**config.mk**
```make
export PLATFORM = asap7
export DESIGN_NAME = traffic_phase_timer
export DESIGN_NICKNAME = d
export VERILOG_FILES = /design/src/rtl/traffic_phase_timer.sv
export SDC_FILE = /design/constraint.sdc
export NUM_CORES = 1
export LEC_CHECK = 0
export ABC_AREA = 1
export BUFFER_PORTS_ARGS = -buffer_cell BUFx3_ASAP7_75t_R
export CAP_MARGIN = 30
export CORE_UTILIZATION = 50
export CORNER = BC
export CTS_CLUSTER_DIAMETER = 15
export DETAILED_ROUTE_END_ITERATION = 16
export GPL_ROUTABILITY_DRIVEN = 1
export GPL_TIMING_DRIVEN = 0
export PLACE_DENSITY = 0.78
export REMOVE_ABC_BUFFERS = 1
export SLEW_MARGIN = 0
export SYNTH_ARGS = -nofsm -noshare
export SYNTH_HDL_FRONTEND = slang
export SYNTH_SLANG_ARGS = --single-unit
```
**constraint.sdc**
```tcl
# times in ps, capacitances in fF
create_clock -name clock -period 240 [get_ports clock]
set_clock_uncertainty 10 [all_clocks]
set_input_delay 24 -clock clock [delete_from_list [all_inputs] [get_ports clock]]
set_output_delay 24 -clock clock [all_outputs]
set_load 2 [all_outputs]
```
**src/rtl/traffic_phase_timer.sv**
```systemverilog
// traffic_phase_timer
// Phase sequencer for the traffic_lights FSM. Times each lamp phase, issues a
// one-cycle 'change' pulse to advance the lights, follows the lamp feedback to
// learn the new phase, shortens green on a pedestrian request and raises a
// sticky fault on illegal lamps or a missing acknowledge.
module traffic_phase_timer #(
  parameter int CNT_W        = 16,
  parameter int RED_TICKS    = 50,
  parameter int GREEN_TICKS  = 40,
  parameter int YELLOW_TICKS = 10,
  parameter int MIN_GREEN    = 15,
  parameter int ACK_TIMEOUT  = 4
) (
  input  logic             clock,
  input  logic             reset,
  input  logic             enable,
  input  logic             redin,
  input  logic             yellowin,
  input  logic             greenin,
  input  logic             ped_req,
  output logic             change,
  output logic             ped_wait,
  output logic             fault,
  output logic [CNT_W-1:0] count
);

  // Wait counter only needs to reach ACK_TIMEOUT-1.
  localparam int WT_W = (ACK_TIMEOUT < 2) ? 1 : $clog2(ACK_TIMEOUT);

  typedef enum logic [2:0] {
    S_IDLE,
    S_RUN,
    S_PULSE,
    S_WAIT,
    S_FAULT
  } state_t;

  typedef enum logic [1:0] {
    PH_RED,
    PH_YELLOW,
    PH_GREEN
  } phase_t;

  state_t          state;
  phase_t          phase;
  phase_t          lamp_phase;
  logic [WT_W-1:0] wait_cnt;
  logic [2:0]      lamps;
  logic            lamps_legal;
  logic            run_expire;
  logic            ped_set;
  logic            red_latch;

  // Last count value of a phase before it expires.
  function automatic logic [CNT_W-1:0] dur_last(input phase_t p);
    case (p)
      PH_GREEN:  dur_last = CNT_W'(GREEN_TICKS - 1);
      PH_YELLOW: dur_last = CNT_W'(YELLOW_TICKS - 1);
      default:   dur_last = CNT_W'(RED_TICKS - 1);
    endcase
  endfunction

  // Saturating increment: the counter parks at all-ones instead of wrapping.
  function automatic logic [CNT_W-1:0] sat_inc(input logic [CNT_W-1:0] v);
    if (v == {CNT_W{1'b1}})
      sat_inc = v;
    else
      sat_inc = v + CNT_W'(1);
  endfunction

  // Decode lamp feedback into legality and the phase it represents.
  always_comb begin
    lamps       = {redin, yellowin, greenin};
    lamps_legal = (lamps == 3'b100) || (lamps == 3'b010) || (lamps == 3'b001);
    lamp_phase  = PH_RED;
    if (greenin)
      lamp_phase = PH_GREEN;
    else if (yellowin)
      lamp_phase = PH_YELLOW;
  end

  // Expiry and pedestrian-latch qualifiers for the current cycle.
  always_comb begin
    run_expire = (count == dur_last(phase)) ||
                 ((phase == PH_GREEN) && ped_wait &&
                  (count >= CNT_W'(MIN_GREEN - 1)));
    ped_set    = ped_req && (phase != PH_RED);
    // A red phase gets latched either leaving IDLE or on an acknowledge in WAIT.
    red_latch  = lamps_legal && (lamp_phase == PH_RED) &&
                 (((state == S_IDLE) && enable) ||
                  ((state == S_WAIT) && (lamp_phase != phase)));
  end

  // Phase sequencer: state, latched phase, counters and all registered outputs.
  always_ff @(posedge clock) begin
    if (reset) begin
      state    <= S_IDLE;
      phase    <= PH_RED;
      wait_cnt <= '0;
      change   <= 1'b0;
      ped_wait <= 1'b0;
      fault    <= 1'b0;
      count    <= '0;
    end else begin
      // Clearing on a red latch takes priority over a new request.
      if (red_latch)
        ped_wait <= 1'b0;
      else if (ped_set)
        ped_wait <= 1'b1;

      case (state)
        S_IDLE: begin
          if (enable && lamps_legal) begin
            phase <= lamp_phase;
            count <= '0;
            state <= S_RUN;
          end
        end

        S_RUN: begin
          if (!lamps_legal) begin
            fault <= 1'b1;
            state <= S_FAULT;
          end else if (enable) begin
            if (run_expire) begin
              change <= 1'b1;
              state  <= S_PULSE;
            end else begin
              count <= sat_inc(count);
            end
          end
        end

        S_PULSE: begin
          change   <= 1'b0;
          wait_cnt <= '0;
          state    <= S_WAIT;
        end

        S_WAIT: begin
          if (!lamps_legal) begin
            fault <= 1'b1;
            state <= S_FAULT;
          end else if (lamp_phase != phase) begin
            // Any new legal phase is taken as the acknowledge.
            phase <= lamp_phase;
            count <= '0;
            state <= S_RUN;
          end else if (wait_cnt == WT_W'(ACK_TIMEOUT - 1)) begin
            fault <= 1'b1;
            state <= S_FAULT;
          end else begin
            wait_cnt <= wait_cnt + WT_W'(1);
          end
        end

        S_FAULT: begin
          fault  <= 1'b1;
          change <= 1'b0;
        end

        default: begin
          state <= S_IDLE;
        end
      endcase
    end
  end

endmodule

```
==> impl_metrics.prom, run 1 <==
# TYPE chip_impl_metric gauge
chip_impl_metric{name="syn_area_per_cell",unit="um2"} 0.1146
chip_impl_metric{name="fin_crit",unit="ps"} 233.1
chip_impl_metric{name="dieArea",unit="um2"} 99.08
chip_impl_metric{name="synthDistinctLibCells",unit=""} 30
chip_impl_metric{name="total_count_of_max_transition_violations_in_the_final_report",unit=""} 0
chip_impl_metric{name="boundaryPins",unit=""} 26
chip_impl_info{name="synth_comb_area_leader",value="simple AND/OR/NAND/NOR gates"} 1
chip_impl_info{name="regToRegStartpoint",value="state[1]"} 1
chip_impl_metric{name="detail_route.wirelength",unit="um"} 569
chip_impl_metric{name="max_freq",unit="MHz"} 4290
chip_impl_metric{name="synthesis.instances",unit=""} 276
chip_impl_metric{name="internal_power",unit="mW"} 0.2805
chip_impl_metric{name="min_delay_path_depth",unit=""} 5
chip_impl_metric{name="grt_use_m4",unit=""} 0.01406
chip_impl_metric{name="vias_per_cell",unit=""} 6.214
chip_impl_metric{name="post_route_cells_drive_above_1_share",unit=""} 0.3006
chip_impl_metric{name="cts.sink_count",unit=""} 26
chip_impl_info{name="crit_startpoint",value="state[1]"} 1
chip_impl_metric{name="placement.cell_area",unit="um2"} 34.34
chip_impl_metric{name="cp_max_fo",unit=""} 11
chip_impl_info{name="timing_worst_setup_path_type",value="reg -> reg"} 1
chip_impl_info{name="grt-busiest-layer",value="M2"} 1
chip_impl_metric{name="core",unit="um2"} 61.73
chip_impl_metric{name="yosysWarnings",unit=""} 1
chip_impl_metric{name="nFillCells",unit=""} 344
chip_impl_info{name="timing.hold.worst.start",value="yellowin"} 1
chip_impl_metric{name="critPathMaxStageDelay",unit="ps"} 52
chip_impl_metric{name="powerDensity",unit="mW/mm2"} 12840
chip_impl_metric{name="grt_util_all_layers",unit=""} 0.07449
chip_impl_metric{name="leakage_power_figure",unit="nW"} 24.49
chip_impl_metric{name="routed_wire_length_per_instance",unit="um"} 1.521
chip_impl_metric{name="layout_stage_area_growth_over_the_synthesis_result",unit="%"} 17.05
chip_impl_metric{name="final_min_period_over_clock_period",unit=""} 0.9712
chip_impl_info{name="crit_slowest_cell",value="DFFHQNx1_ASAP7_75t_R"} 1
chip_impl_metric{name="tightest_slew",unit="ps"} 78.87
chip_impl_info{name="cts_tree",value="done"} 1
chip_impl_metric{name="register_to_register_setup_slack",unit="ps"} 7
chip_impl_info{name="netlist.top_cell.by_area",value="DFFHQNx1_ASAP7_75t_R"} 1
chip_impl_metric{name="clkLatencyLatePin",unit="ps"} 39
chip_impl_info{name="ctsRootBufferMaster",value="BUFx2_ASAP7_75t_R"} 1
chip_impl_metric{name="clk_pin_slew_worst_paths",unit="ps"} 36
chip_impl_metric{name="number_of_design_rule_violations_left_by_the_first_detailed_router_iteration",unit=""} 31
chip_impl_metric{name="ys_ff_latch",unit=""} 26
chip_impl_metric{name="synth-compound-area-share",unit=""} 0.2866
chip_impl_metric{name="detailedRoute.firstPassIterationCount",unit=""} 3
chip_impl_info{name="critical-path-top-delay-family",value="simple AND/OR/NAND/NOR gates"} 1
chip_impl_metric{name="groute.layer.m3.usage",unit=""} 0.1570
chip_impl_info{name="hold-path-endpoint",value="phase[0]"} 1
chip_impl_metric{name="clock_network_fraction_of_total_power",unit=""} 0.161
chip_impl_info{name="result_of_the_run",value="finished clean"} 1
chip_impl_info{name="synthFlopType",value="DFFHQNx1_ASAP7_75t_R"} 1
chip_impl_info{name="synth.top_cells.by_count",value="41 x INVx1_ASAP7_75t_R, 39 x NAND2x1_ASAP7_75t_R, 30 x AOI21x1_ASAP7_75t_R, 30 x OAI21x1_ASAP7_75t_R, 26 x DFFHQNx1_ASAP7_75t_R"} 1
chip_impl_metric{name="synthSimpleGateAreaFrac",unit=""} 0.3415
chip_impl_metric{name="worstPathArrival",unit="ps"} 251
chip_impl_metric{name="synth_xor_area_frac",unit=""} 0.03041
chip_impl_info{name="crit-reg2reg-capture",value="count[15]"} 1
chip_impl_metric{name="power.net_switching",unit="mW"} 0.1949
chip_impl_metric{name="power.sequential.fraction",unit=""} 0.393
chip_impl_metric{name="timing.critical_path.depth",unit=""} 7
chip_impl_metric{name="cts_made_buffers",unit=""} 3
chip_impl_metric{name="worst-r2r-cell-count",unit=""} 7
chip_impl_metric{name="design.final.nets",unit=""} 324
chip_impl_metric{name="h-tree-depth",unit=""} 1
chip_impl_metric{name="power_frac_comb",unit=""} 0.446
chip_impl_info{name="grt_setup_unrepaired",value="yes"} 1
chip_impl_info{name="cp-end-kind",value="flop"} 1
chip_impl_metric{name="crit_buf_inv",unit=""} 2
chip_impl_metric{name="global_route.usage.m2",unit=""} 0.1645
chip_impl_metric{name="drc_errors",unit=""} 0
chip_impl_metric{name="final-setup-viol-count",unit=""} 0
chip_impl_metric{name="place_congestion",unit=""} 0.5486
chip_impl_metric{name="cap_viol_max_count",unit=""} 0
chip_impl_info{name="path_cells",value="AND3x2 -> INVx3 -> OR5x1 -> NOR2x2 -> BUFx6f -> OAI21x1 -> AOI21x1"} 1
chip_impl_metric{name="die_height",unit="um"} 9.954
chip_impl_metric{name="hold_violations",unit=""} 0
chip_impl_info{name="startpoint_types",value="flop"} 1
chip_impl_metric{name="area_taken_by_flip_flops_and_latches",unit="um2"} 7.669
chip_impl_metric{name="wire_length_of_the_first_global_routing_pass",unit="um"} 974
chip_impl_metric{name="relSlewSlack",unit=""} 0.7535
chip_impl_metric{name="power.ir.vdd_worst",unit="mV"} 3.697
chip_impl_metric{name="dr_total_vias",unit=""} 2324
chip_impl_metric{name="port-buffer-count",unit=""} 25
chip_impl_metric{name="post_route_design_area",unit="um2"} 37.03
chip_impl_metric{name="syn-cell-area",unit="um2"} 31.64
chip_impl_metric{name="dpl.hpwl",unit="um"} 405.1
chip_impl_metric{name="grt_start_max_net_pins",unit=""} 24
chip_impl_metric{name="antennaDiodeCount",unit=""} 0
chip_impl_metric{name="gr-total-overflow",unit=""} 0
chip_impl_metric{name="critical_path_required",unit="ps"} 258
chip_impl_metric{name="die_width",unit="um"} 9.954
chip_impl_metric{name="netSwitchingFraction",unit=""} 0.4100
chip_impl_metric{name="tns",unit="ps"} 0
chip_impl_metric{name="starting_utilization_of_the_core_area",unit=""} 0.5125
chip_impl_info{name="synth.top_cells.by_area",value="DFFHQNx1_ASAP7_75t_R 24%, AOI21x1_ASAP7_75t_R 11%, OAI21x1_ASAP7_75t_R 11%"} 1
chip_impl_metric{name="synth_fa_ha_area_frac",unit=""} 0
chip_impl_info{name="hold_class",value="in -> reg"} 1
chip_impl_metric{name="synth_sequential_area_ratio",unit=""} 0.2396
chip_impl_metric{name="async_reset_ff_frac",unit=""} 0
chip_impl_metric{name="grt_pass1_vias",unit=""} 2266
chip_impl_metric{name="ant_nets",unit=""} 0
chip_impl_info{name="synth.most_common_cell",value="INVx1_ASAP7_75t_R"} 1
chip_impl_metric{name="multi_input_comb_area",unit="um2"} 20.85
chip_impl_metric{name="post-synth-top-area-fraction",unit=""} 0.2396
chip_impl_metric{name="cts.path.max_buffers",unit=""} 2
chip_impl_metric{name="rows",unit=""} 29
kinds of logic after synthesis:
logic type | Yosys count
buffers and inverters | 58
AO/OA/AOI/OAI | 79
XOR/XNOR | 6
flip-flops | 26
AND/OR/NAND/NOR | 107
placed cells by master, fill, tap and decap left out, types with 2 or more instances in the layout:
cell                   n
BUFx6f_ASAP7_75t_R     4
OAI21x1_ASAP7_75t_R   30
NOR2x2_ASAP7_75t_R     5
AND2x2_ASAP7_75t_R     6
AOI21x1_ASAP7_75t_R   30
NOR2x1_ASAP7_75t_R    25
AO21x1_ASAP7_75t_R     7
XOR2x2_ASAP7_75t_R     6
BUFx3_ASAP7_75t_R     42
OA21x2_ASAP7_75t_R     8
NAND2x1_ASAP7_75t_R   39
INVx3_ASAP7_75t_R      2
INVx2_ASAP7_75t_R      4
INVx1_ASAP7_75t_R     40
NOR3x1_ASAP7_75t_R     3
OR3x1_ASAP7_75t_R      3
DFFHQNx1_ASAP7_75t_R  20
BUFx2_ASAP7_75t_R      6
NAND3x1_ASAP7_75t_R    5
AOI211x1_ASAP7_75t_R   2
AND3x1_ASAP7_75t_R    13
DFFHQNx2_ASAP7_75t_R   6
NAND2x2_ASAP7_75t_R    2
worst min-delay path: stages:
cell and delay [ps]:
BUFx3_ASAP7_75t_R 12, INVx1_ASAP7_75t_R 6, NOR2x1_ASAP7_75t_R 10, INVx1_ASAP7_75t_R 8, AOI21x1_ASAP7_75t_R 7
layout make-up:
cell class	instances	share of cell area
clock buffer	3	0.005906
clock inverter	1	0.001969
inverter	45	0.05551
multi-input combinational	192	0.5630
sequential	26	0.2071
tap	58	0.04567
timing repair buffer	49	0.1209
power groups by stage:
stage	Combinational (mW)	Sequential, mW	Clock (mW)
after floorplan	0.150	0.195	0
after global placement	0.177	0.196	0
final	0.212	0.187	0.0764
after detailed placement	0.179	0.196	0
after global routing	0.222	0.188	0.0813
after CTS	0.208	0.187	0.0766
registers in the layout, indices dropped and copies added (netlist names):
signal    count
count        16
wait_cnt      2
fault         1
change        1
phase         2
state         3
ped_wait      1
routing by layer:
metal	vias to the layer above	wire, um
M1	962	-
M2	1259	216
M3	84	296
M4	19	36
M5	0	18
M6	0	0
M7	-	0
worst max path at each step:
stage,end,slack [ps]
6_report,count[15],7
5_1_grt,count[3],-2
4_1_cts,count[7],2
3_5_place_dp,count[15],-87
3_3_place_gp,count[12],-83
2_1_floorplan,count[12],-48
timing repair:
action                                  CTS  global route
pin swaps                                 3             6
gates resized for setup                   7             4
endpoints found under the setup margin   16            16
hold buffers                              3             0
setup buffers                            15             6
endpoints found under the hold margin     7             0
metrics by stage:
| step | total power, mW | utilization | std cells | hold slack (ps) | worst slack, ps |
|---|---|---|---|---|---|
| floorplan | 0.3454 | - | 263 | 8.734 | -48.37 |
| global placement | 0.3729 | 0.5562 | 346 | 26.42 | -82.86 |
| detailed placement | 0.3747 | 0.5562 | 346 | 26.89 | -86.50 |
| CTS | 0.4710 | 0.5902 | 368 | 3.885 | 2.388 |
| global route | 0.4908 | 0.5999 | 374 | 5.305 | -1.516 |
| finish | 0.4754 | 0.5999 | 374 | 4.402 | 6.919 |
No activity file was read; power rests on OpenSTA's default activity.
==> run 2: changes to the inputs <==
--- a/config.mk
+++ b/config.mk
@@ -8,13 +8,15 @@
 export ABC_AREA = 1
 export BUFFER_PORTS_ARGS = -buffer_cell BUFx3_ASAP7_75t_R
 export CAP_MARGIN = 30
-export CORE_UTILIZATION = 50
+export CELL_PAD_IN_SITES_DETAIL_PLACEMENT = 1
+export CELL_PAD_IN_SITES_GLOBAL_PLACEMENT = 1
+export CORE_UTILIZATION = 42
 export CORNER = BC
 export CTS_CLUSTER_DIAMETER = 15
 export DETAILED_ROUTE_END_ITERATION = 16
 export GPL_ROUTABILITY_DRIVEN = 1
 export GPL_TIMING_DRIVEN = 0
-export PLACE_DENSITY = 0.78
+export PLACE_DENSITY = 0.83
 export REMOVE_ABC_BUFFERS = 1
 export SLEW_MARGIN = 0
 export SYNTH_ARGS = -nofsm -noshare
==> impl_metrics.prom, run 2 (synthesis results as in run 1) <==
# TYPE chip_impl_metric gauge
chip_impl_info{name="result_of_the_run",value="finished clean"} 1
chip_impl_metric{name="critical_path_required",unit="ps"} 256
chip_impl_metric{name="worst-r2r-cell-count",unit=""} 11
chip_impl_metric{name="wl_m4",unit="um"} 28
chip_impl_metric{name="register_to_register_setup_slack",unit="ps"} 4
chip_impl_metric{name="grt_start_max_net_pins",unit=""} 24
chip_impl_metric{name="power_frac_comb",unit=""} 0.459
chip_impl_info{name="most_flops_register",value="count"} 1
chip_impl_info{name="layout_commonest_cell",value="BUFx3_ASAP7_75t_R"} 1
chip_impl_info{name="regToRegStartpoint",value="count[0]"} 1
chip_impl_metric{name="tightest_slew",unit="ps"} 76.86
chip_impl_metric{name="cts.path.max_buffers",unit=""} 2
chip_impl_metric{name="dr_total_vias",unit=""} 2334
chip_impl_info{name="startpoint_types",value="flop"} 1
chip_impl_info{name="crit_end",value="count[14]"} 1
chip_impl_metric{name="die_width",unit="um"} 10.68
chip_impl_metric{name="post_route_cells_drive_above_1_share",unit=""} 0.3125
chip_impl_metric{name="vias_per_cell",unit=""} 6.110
chip_impl_metric{name="layout_stage_area_growth_over_the_synthesis_result",unit="%"} 19.17
chip_impl_metric{name="drc_errors",unit=""} 0
chip_impl_info{name="crit_startpoint",value="count[0]"} 1
chip_impl_metric{name="gr-total-overflow",unit=""} 0
chip_impl_info{name="crit-reg2reg-capture",value="count[14]"} 1
chip_impl_metric{name="hold_violations",unit=""} 0
chip_impl_metric{name="final_min_period_over_clock_period",unit=""} 0.9814
chip_impl_info{name="final_cell_mix",value="46 x BUFx3_ASAP7_75t_R, 41 x INVx1_ASAP7_75t_R, 38 x NAND2x1_ASAP7_75t_R"} 1
chip_impl_info{name="ctsRootBufferMaster",value="BUFx2_ASAP7_75t_R"} 1
chip_impl_metric{name="ant_nets",unit=""} 0
chip_impl_metric{name="dieArea",unit="um2"} 114.0
chip_impl_metric{name="fin_crit",unit="ps"} 235.5
chip_impl_metric{name="cp_max_fo",unit=""} 11
chip_impl_metric{name="finalNonFillerCells",unit=""} 382
chip_impl_metric{name="clk_pin_slew_worst_paths",unit="ps"} 37
chip_impl_metric{name="wl_m3",unit="um"} 340
chip_impl_metric{name="number_of_design_rule_violations_left_by_the_first_detailed_router_iteration",unit=""} 22
chip_impl_metric{name="die_height",unit="um"} 10.68
chip_impl_metric{name="leakage_power_figure",unit="nW"} 25.42
chip_impl_metric{name="port-buffer-count",unit=""} 25
chip_impl_metric{name="worstPathArrival",unit="ps"} 251
chip_impl_metric{name="clkLatencyLatePin",unit="ps"} 40
chip_impl_metric{name="max_freq",unit="MHz"} 4246
chip_impl_metric{name="grt_util_all_layers",unit=""} 0.06803
chip_impl_metric{name="grt_pass1_vias",unit=""} 2257
chip_impl_metric{name="cts_made_buffers",unit=""} 3
chip_impl_metric{name="boundaryPins",unit=""} 26
chip_impl_metric{name="power.sequential.fraction",unit=""} 0.386
chip_impl_info{name="cts_tree",value="done"} 1
chip_impl_metric{name="power.net_switching",unit="mW"} 0.1966
chip_impl_metric{name="instance_count_after_placement_with_tap_cells_included",unit=""} 350
chip_impl_metric{name="place_congestion",unit=""} 0.5176
chip_impl_metric{name="core",unit="um2"} 72.32
chip_impl_metric{name="routed_wire_length_per_instance",unit="um"} 1.657
chip_impl_metric{name="antennaDiodeCount",unit=""} 0
chip_impl_metric{name="dpl.hpwl",unit="um"} 450.3
chip_impl_metric{name="detailedRoute.firstPassIterationCount",unit=""} 3
chip_impl_info{name="cp-end-kind",value="flop"} 1
chip_impl_info{name="reg.largest.list",value="count: 16 flops, state: 3 flops"} 1
chip_impl_metric{name="power.ir.vdd_worst",unit="mV"} 3.976
chip_impl_info{name="timing_worst_setup_path_type",value="reg -> reg"} 1
chip_impl_metric{name="internal_power",unit="mW"} 0.2834
chip_impl_metric{name="wl_m2",unit="um"} 250
chip_impl_metric{name="cap_viol_max_count",unit=""} 0
chip_impl_metric{name="total_count_of_max_transition_violations_in_the_final_report",unit=""} 0
chip_impl_metric{name="netSwitchingFraction",unit=""} 0.4096
chip_impl_info{name="hold_class",value="in -> reg"} 1
chip_impl_metric{name="detail_route.wirelength",unit="um"} 633
chip_impl_metric{name="starting_utilization_of_the_core_area",unit=""} 0.4375
chip_impl_metric{name="wire_length_of_the_first_global_routing_pass",unit="um"} 1017
chip_impl_metric{name="clock_network_fraction_of_total_power",unit=""} 0.155
chip_impl_metric{name="totalPowerFinal",unit="mW"} 0.4801
chip_impl_metric{name="final-setup-viol-count",unit=""} 0
chip_impl_metric{name="cts.sink_count",unit=""} 26
chip_impl_metric{name="relSlewSlack",unit=""} 0.7598
chip_impl_metric{name="powerDensity",unit="mW/mm2"} 12730
chip_impl_metric{name="min_delay_path_depth",unit=""} 5
chip_impl_metric{name="rows",unit=""} 31
chip_impl_metric{name="h-tree-depth",unit=""} 1
chip_impl_metric{name="design.final.nets",unit=""} 328
chip_impl_metric{name="largest_reg_flops",unit=""} 16
[run 2: cell count changes in the layout (fill, tap and decap cells not counted), sizes merged]
cell / change
BUF: +4
[run 2: layout make-up]
| type | count | area [um2] |
|---|---|---|
| clock buffers | 3 | 0.2187 |
| well taps | 62 | 1.808 |
| repair buffers | 53 | 4.826 |
| inverters | 45 | 2.041 |
| flip-flops and latches | 26 | 7.669 |
| fillers | 558 | 34.61 |
| multi-input cells | 192 | 21.07 |
| clock inverters | 1 | 0.07290 |
[run 2: layer usage]
layer	vias to the layer above	track usage	part of all wire
M7	-	0	0
M6	0	0	0
M5	0	0.01125	0.021
M4	17	0.01623	0.044
M3	53	0.1526	0.54
M2	1294	0.1457	0.39
M1	970	-	-
[run 2: power by group through the flow]
| stage | Combinational [mW] | Sequential, mW | Clock [mW] |
|---|---|---|---|
| 2_1_floorplan | 0.150 | 0.195 | 0 |
| 3_3_place_gp | 0.178 | 0.196 | 0 |
| 3_5_place_dp | 0.180 | 0.196 | 0 |
| 4_1_cts | 0.210 | 0.186 | 0.0760 |
| 5_1_grt | 0.230 | 0.186 | 0.0797 |
| 6_report | 0.220 | 0.185 | 0.0745 |
[run 2: how the worst min path moves through the flow]
stage / endpoint / from
after global placement: fault / fault
final: phase[0] / yellowin
after global routing: phase[0] / yellowin
after floorplan: change / reset
after detailed placement: fault / fault
after CTS: state[1] / reset
[run 2: critical path, cell delays in order (launching register included)]
cell and delay (ps):
DFFHQNx2_ASAP7_75t_R 51, NOR2x2_ASAP7_75t_R 17, NAND2x2_ASAP7_75t_R 18, NOR3x2_ASAP7_75t_R 15
NAND3x2_ASAP7_75t_R 20, NOR2x2_ASAP7_75t_R 15, NAND2x2_ASAP7_75t_R 11, NOR2x2_ASAP7_75t_R 13
NOR2x2_ASAP7_75t_R 10, BUFx6f_ASAP7_75t_R 18, NAND2x1_ASAP7_75t_R 9, AOI21x1_ASAP7_75t_R 9
[run 2: per-stage QoR]
stage	instance area, um2	setup slack (ps)	TNS (ps)	hold slack (ps)	util
final	37.70	4.475	0	4.322	0.5214
after global placement	34.45	-86.98	-1338	26.54	0.4764
after floorplan	30.46	-48.37	-724.4	8.734	-
after global routing	37.70	-1.455	-5.438	4.110	0.5214
after detailed placement	34.45	-88.03	-1362	26.75	0.4764
after CTS	36.33	1.193	0	0.03386	0.5024
[run 2: timing repair]
item | in CTS | in global routing
setup buffers | 13 | 12
endpoints found under the hold margin | 2 | 2
gates resized for setup | 8 | 5
pin swaps | 3 | 3
hold buffers | 2 | 1
endpoints found under the setup margin | 16 | 16
==> run 3: changes to the inputs <==
--- a/config.mk
+++ b/config.mk
@@ -10,15 +10,15 @@
 export CAP_MARGIN = 30
 export CELL_PAD_IN_SITES_DETAIL_PLACEMENT = 1
 export CELL_PAD_IN_SITES_GLOBAL_PLACEMENT = 1
-export CORE_UTILIZATION = 42
+export CORE_UTILIZATION = 46
 export CORNER = BC
 export CTS_CLUSTER_DIAMETER = 15
 export DETAILED_ROUTE_END_ITERATION = 16
 export GPL_ROUTABILITY_DRIVEN = 1
 export GPL_TIMING_DRIVEN = 0
-export PLACE_DENSITY = 0.83
+export PLACE_DENSITY = 0.86
 export REMOVE_ABC_BUFFERS = 1
-export SLEW_MARGIN = 0
+export SLEW_MARGIN = 15
 export SYNTH_ARGS = -nofsm -noshare
 export SYNTH_HDL_FRONTEND = slang
 export SYNTH_SLANG_ARGS = --single-unit
==> constraint.sdc (replaced) <==
# times in ps, capacitances in fF
create_clock -name clock -period 260 [get_ports clock]
set_clock_uncertainty 10 [all_clocks]
set_input_delay 26 -clock clock [delete_from_list [all_inputs] [get_ports clock]]
set_output_delay 26 -clock clock [all_outputs]
set_load 2 [all_outputs]
==> impl_metrics.prom, run 3 (synthesis results as in run 1) <==
# TYPE chip_impl_metric gauge
chip_impl_info{name="result_of_the_run",value="finished, violations left"} 1
chip_impl_info{name="violations_in_the_final_reports",value="hold timing"} 1
chip_impl_metric{name="clk_pin_slew_worst_paths",unit="ps"} 36
chip_impl_info{name="ctsRootBufferMaster",value="BUFx2_ASAP7_75t_R"} 1
chip_impl_metric{name="drc_errors",unit=""} 0
chip_impl_info{name="timing.hold.worst.start",value="reset"} 1
chip_impl_metric{name="relSlewSlack",unit=""} 0.7443
chip_impl_metric{name="dpl.hpwl",unit="um"} 439
chip_impl_metric{name="max_freq",unit="MHz"} 3979
chip_impl_metric{name="final_min_period_over_clock_period",unit=""} 0.9665
chip_impl_info{name="layout_commonest_cell",value="INVx1_ASAP7_75t_R"} 1
chip_impl_info{name="path_cells",value="NOR2x2 -> NAND2x2 -> NOR3x2 -> NAND3x2 -> NOR2x2 -> NAND2x2 -> NOR2x2 -> NOR2x2 -> BUFx6f -> NAND2x1 -> AOI21x1"} 1
chip_impl_metric{name="place_congestion",unit=""} 0.5206
chip_impl_info{name="crit_slowest_cell",value="DFFHQNx2_ASAP7_75t_R"} 1
chip_impl_metric{name="clkLatencyLatePin",unit="ps"} 39
chip_impl_info{name="startpoint_types",value="flop"} 1
chip_impl_metric{name="design.final.nets",unit=""} 317
chip_impl_info{name="hold-path-endpoint",value="count[13]"} 1
chip_impl_metric{name="detailedRoute.firstPassIterationCount",unit=""} 3
chip_impl_metric{name="leakage_power_figure",unit="nW"} 23.74
chip_impl_metric{name="dr_total_vias",unit=""} 2318
chip_impl_metric{name="min_delay_path_depth",unit=""} 2
chip_impl_metric{name="final-setup-viol-count",unit=""} 0
chip_impl_metric{name="fin_worst_hold_slack",unit="ps"} -0.5364
chip_impl_metric{name="cts.sink_count",unit=""} 26
chip_impl_metric{name="area_taken_by_flip_flops_and_latches",unit="um2"} 7.669
chip_impl_metric{name="critPathMaxStageDelay",unit="ps"} 54
chip_impl_metric{name="power.ir.vdd_worst",unit="mV"} 3.821
chip_impl_metric{name="starting_utilization_of_the_core_area",unit=""} 0.4728
chip_impl_metric{name="routed_wire_length_per_instance",unit="um"} 1.623
chip_impl_metric{name="wire_length_of_the_first_global_routing_pass",unit="um"} 991
chip_impl_metric{name="critical_path_required",unit="ps"} 279
chip_impl_metric{name="fin_crit",unit="ps"} 251.3
chip_impl_info{name="critical_path.most_common_cell",value="NOR2x2_ASAP7_75t_R"} 1
chip_impl_metric{name="core",unit="um2"} 66.92
chip_impl_metric{name="nFillCells",unit=""} 519
chip_impl_info{name="crit-reg2reg-capture",value="count[5]"} 1
chip_impl_metric{name="port-buffer-count",unit=""} 25
chip_impl_info{name="cts_tree",value="done"} 1
chip_impl_metric{name="number_of_design_rule_violations_left_by_the_first_detailed_router_iteration",unit=""} 27
chip_impl_metric{name="h-tree-depth",unit=""} 1
chip_impl_metric{name="powerDensity",unit="mW/mm2"} 11670
chip_impl_metric{name="crit_buf_inv",unit=""} 1
chip_impl_info{name="most_flops_register",value="count"} 1
chip_impl_metric{name="layout_stage_area_growth_over_the_synthesis_result",unit="%"} 14.98
chip_impl_info{name="reg.largest.list",value="count: 16 flops, state: 3 flops"} 1
chip_impl_metric{name="die_width",unit="um"} 10.29
chip_impl_info{name="cp-end-kind",value="flop"} 1
chip_impl_info{name="timing_worst_setup_path_type",value="reg -> reg"} 1
chip_impl_metric{name="die_height",unit="um"} 10.29
chip_impl_metric{name="grt_start_max_net_pins",unit=""} 24
chip_impl_metric{name="grt_pass1_vias",unit=""} 2298
chip_impl_metric{name="total_count_of_max_transition_violations_in_the_final_report",unit=""} 0
chip_impl_metric{name="cp_max_fo",unit=""} 13
chip_impl_metric{name="vias_per_cell",unit=""} 6.282
chip_impl_info{name="regToRegStartpoint",value="count[0]"} 1
chip_impl_metric{name="tightest_slew",unit="ps"} 81.84
chip_impl_metric{name="dieArea",unit="um2"} 105.9
chip_impl_metric{name="post_route_cells_drive_above_1_share",unit=""} 0.2816
chip_impl_metric{name="worstPathArrival",unit="ps"} 270
chip_impl_metric{name="largest_reg_flops",unit=""} 16
chip_impl_metric{name="antennaDiodeCount",unit=""} 0
chip_impl_metric{name="hold_violations",unit=""} 3
chip_impl_metric{name="cts_made_buffers",unit=""} 3
chip_impl_metric{name="cap_viol_max_count",unit=""} 0
chip_impl_metric{name="multi_input_comb_area",unit="um2"} 20.85
chip_impl_info{name="critical-path-top-delay-family",value="simple AND/OR/NAND/NOR gates"} 1
chip_impl_metric{name="grt_util_all_layers",unit=""} 0.07026
chip_impl_metric{name="register_to_register_setup_slack",unit="ps"} 9
chip_impl_metric{name="rows",unit=""} 30
chip_impl_metric{name="ant_nets",unit=""} 0
chip_impl_metric{name="tns",unit="ps"} 0
chip_impl_metric{name="cts.path.max_buffers",unit=""} 2
chip_impl_metric{name="gr-total-overflow",unit=""} 0
chip_impl_metric{name="boundaryPins",unit=""} 26
chip_impl_metric{name="detail_route.wirelength",unit="um"} 599
chip_impl_info{name="final_cell_mix",value="41 x INVx1_ASAP7_75t_R, 39 x NAND2x1_ASAP7_75t_R, 39 x BUFx3_ASAP7_75t_R"} 1
chip_impl_info{name="grt_setup_unrepaired",value="no"} 1
chip_impl_metric{name="worst-r2r-cell-count",unit=""} 11
chip_impl_info{name="hold_class",value="in -> reg"} 1
-- run 3: cell types whose count changed in the layout (fill, tap and decap cells not counted), sizes merged --
cell	change
BUF	-11
-- run 3: through the flow --
| stage | worst slack [ps] | total power, mW | utilization | instances | instance area, um2 |
|---|---|---|---|---|---|
| after detailed placement | -66.09 | 0.3465 | 0.5139 | 348 | 34.39 |
| final | 8.701 | 0.4246 | 0.5436 | 369 | 36.38 |
| after floorplan | -28.37 | 0.3188 | - | 263 | 30.46 |
| after global routing | 0.02615 | 0.4393 | 0.5436 | 369 | 36.38 |
| after global placement | -64.81 | 0.3453 | 0.5139 | 348 | 34.39 |
| after CTS | 0.006606 | 0.4252 | 0.5279 | 358 | 35.33 |
-- run 3: metal layers --
metal / global-route usage / routed length [um] / vias up
M7: 0 / 0 / -
M6: 0 / 0 / 0
M2: 0.1549 / 235 / 1269
M1: - / - / 948
M3: 0.1485 / 311 / 84
M5: 0.02181 / 17 / 0
M4: 0.01347 / 34 / 17
-- run 3: worst max path at each step --
stage,start,endpoint,slack [ps],depth (start not counted)
after detailed placement,phase[1],count[12],-66,10
after global routing,count[0],count[5],0.03,11
after global placement,phase[1],count[13],-65,10
final,count[0],count[5],9,11
after floorplan,phase[1],count[12],-28,10
after CTS,state[0],count[5],0.007,9
-- run 3: report_power, final --
group | total [mW] | switching [mW] | internal (mW)
clock network | 0.0686 | 0.0503 | 0.0183
registers | 0.175 | 0.00966 | 0.165
logic | 0.181 | 0.116 | 0.0655
total | 0.425 | 0.176 | 0.249
-- run 3: timing repair --
| action | in CTS | in global routing |
|---|---|---|
| hold buffers | 1 | 0 |
| resized for setup | 1 | 6 |
| pin swaps | 3 | 0 |
| setup endpoints to repair | 16 | 16 |
| endpoints found under the hold margin | 1 | 0 |
| setup buffers | 5 | 11 |
-- run 3: area by class of cell --
cell class | instances | share of cell area
multi-input combinational | 192 | 0.5731
sequential | 26 | 0.2108
timing repair buffer | 42 | 0.1038
inverter | 45 | 0.05611
tap | 60 | 0.04810
clock buffer | 3 | 0.006012
clock inverter | 1 | 0.002004
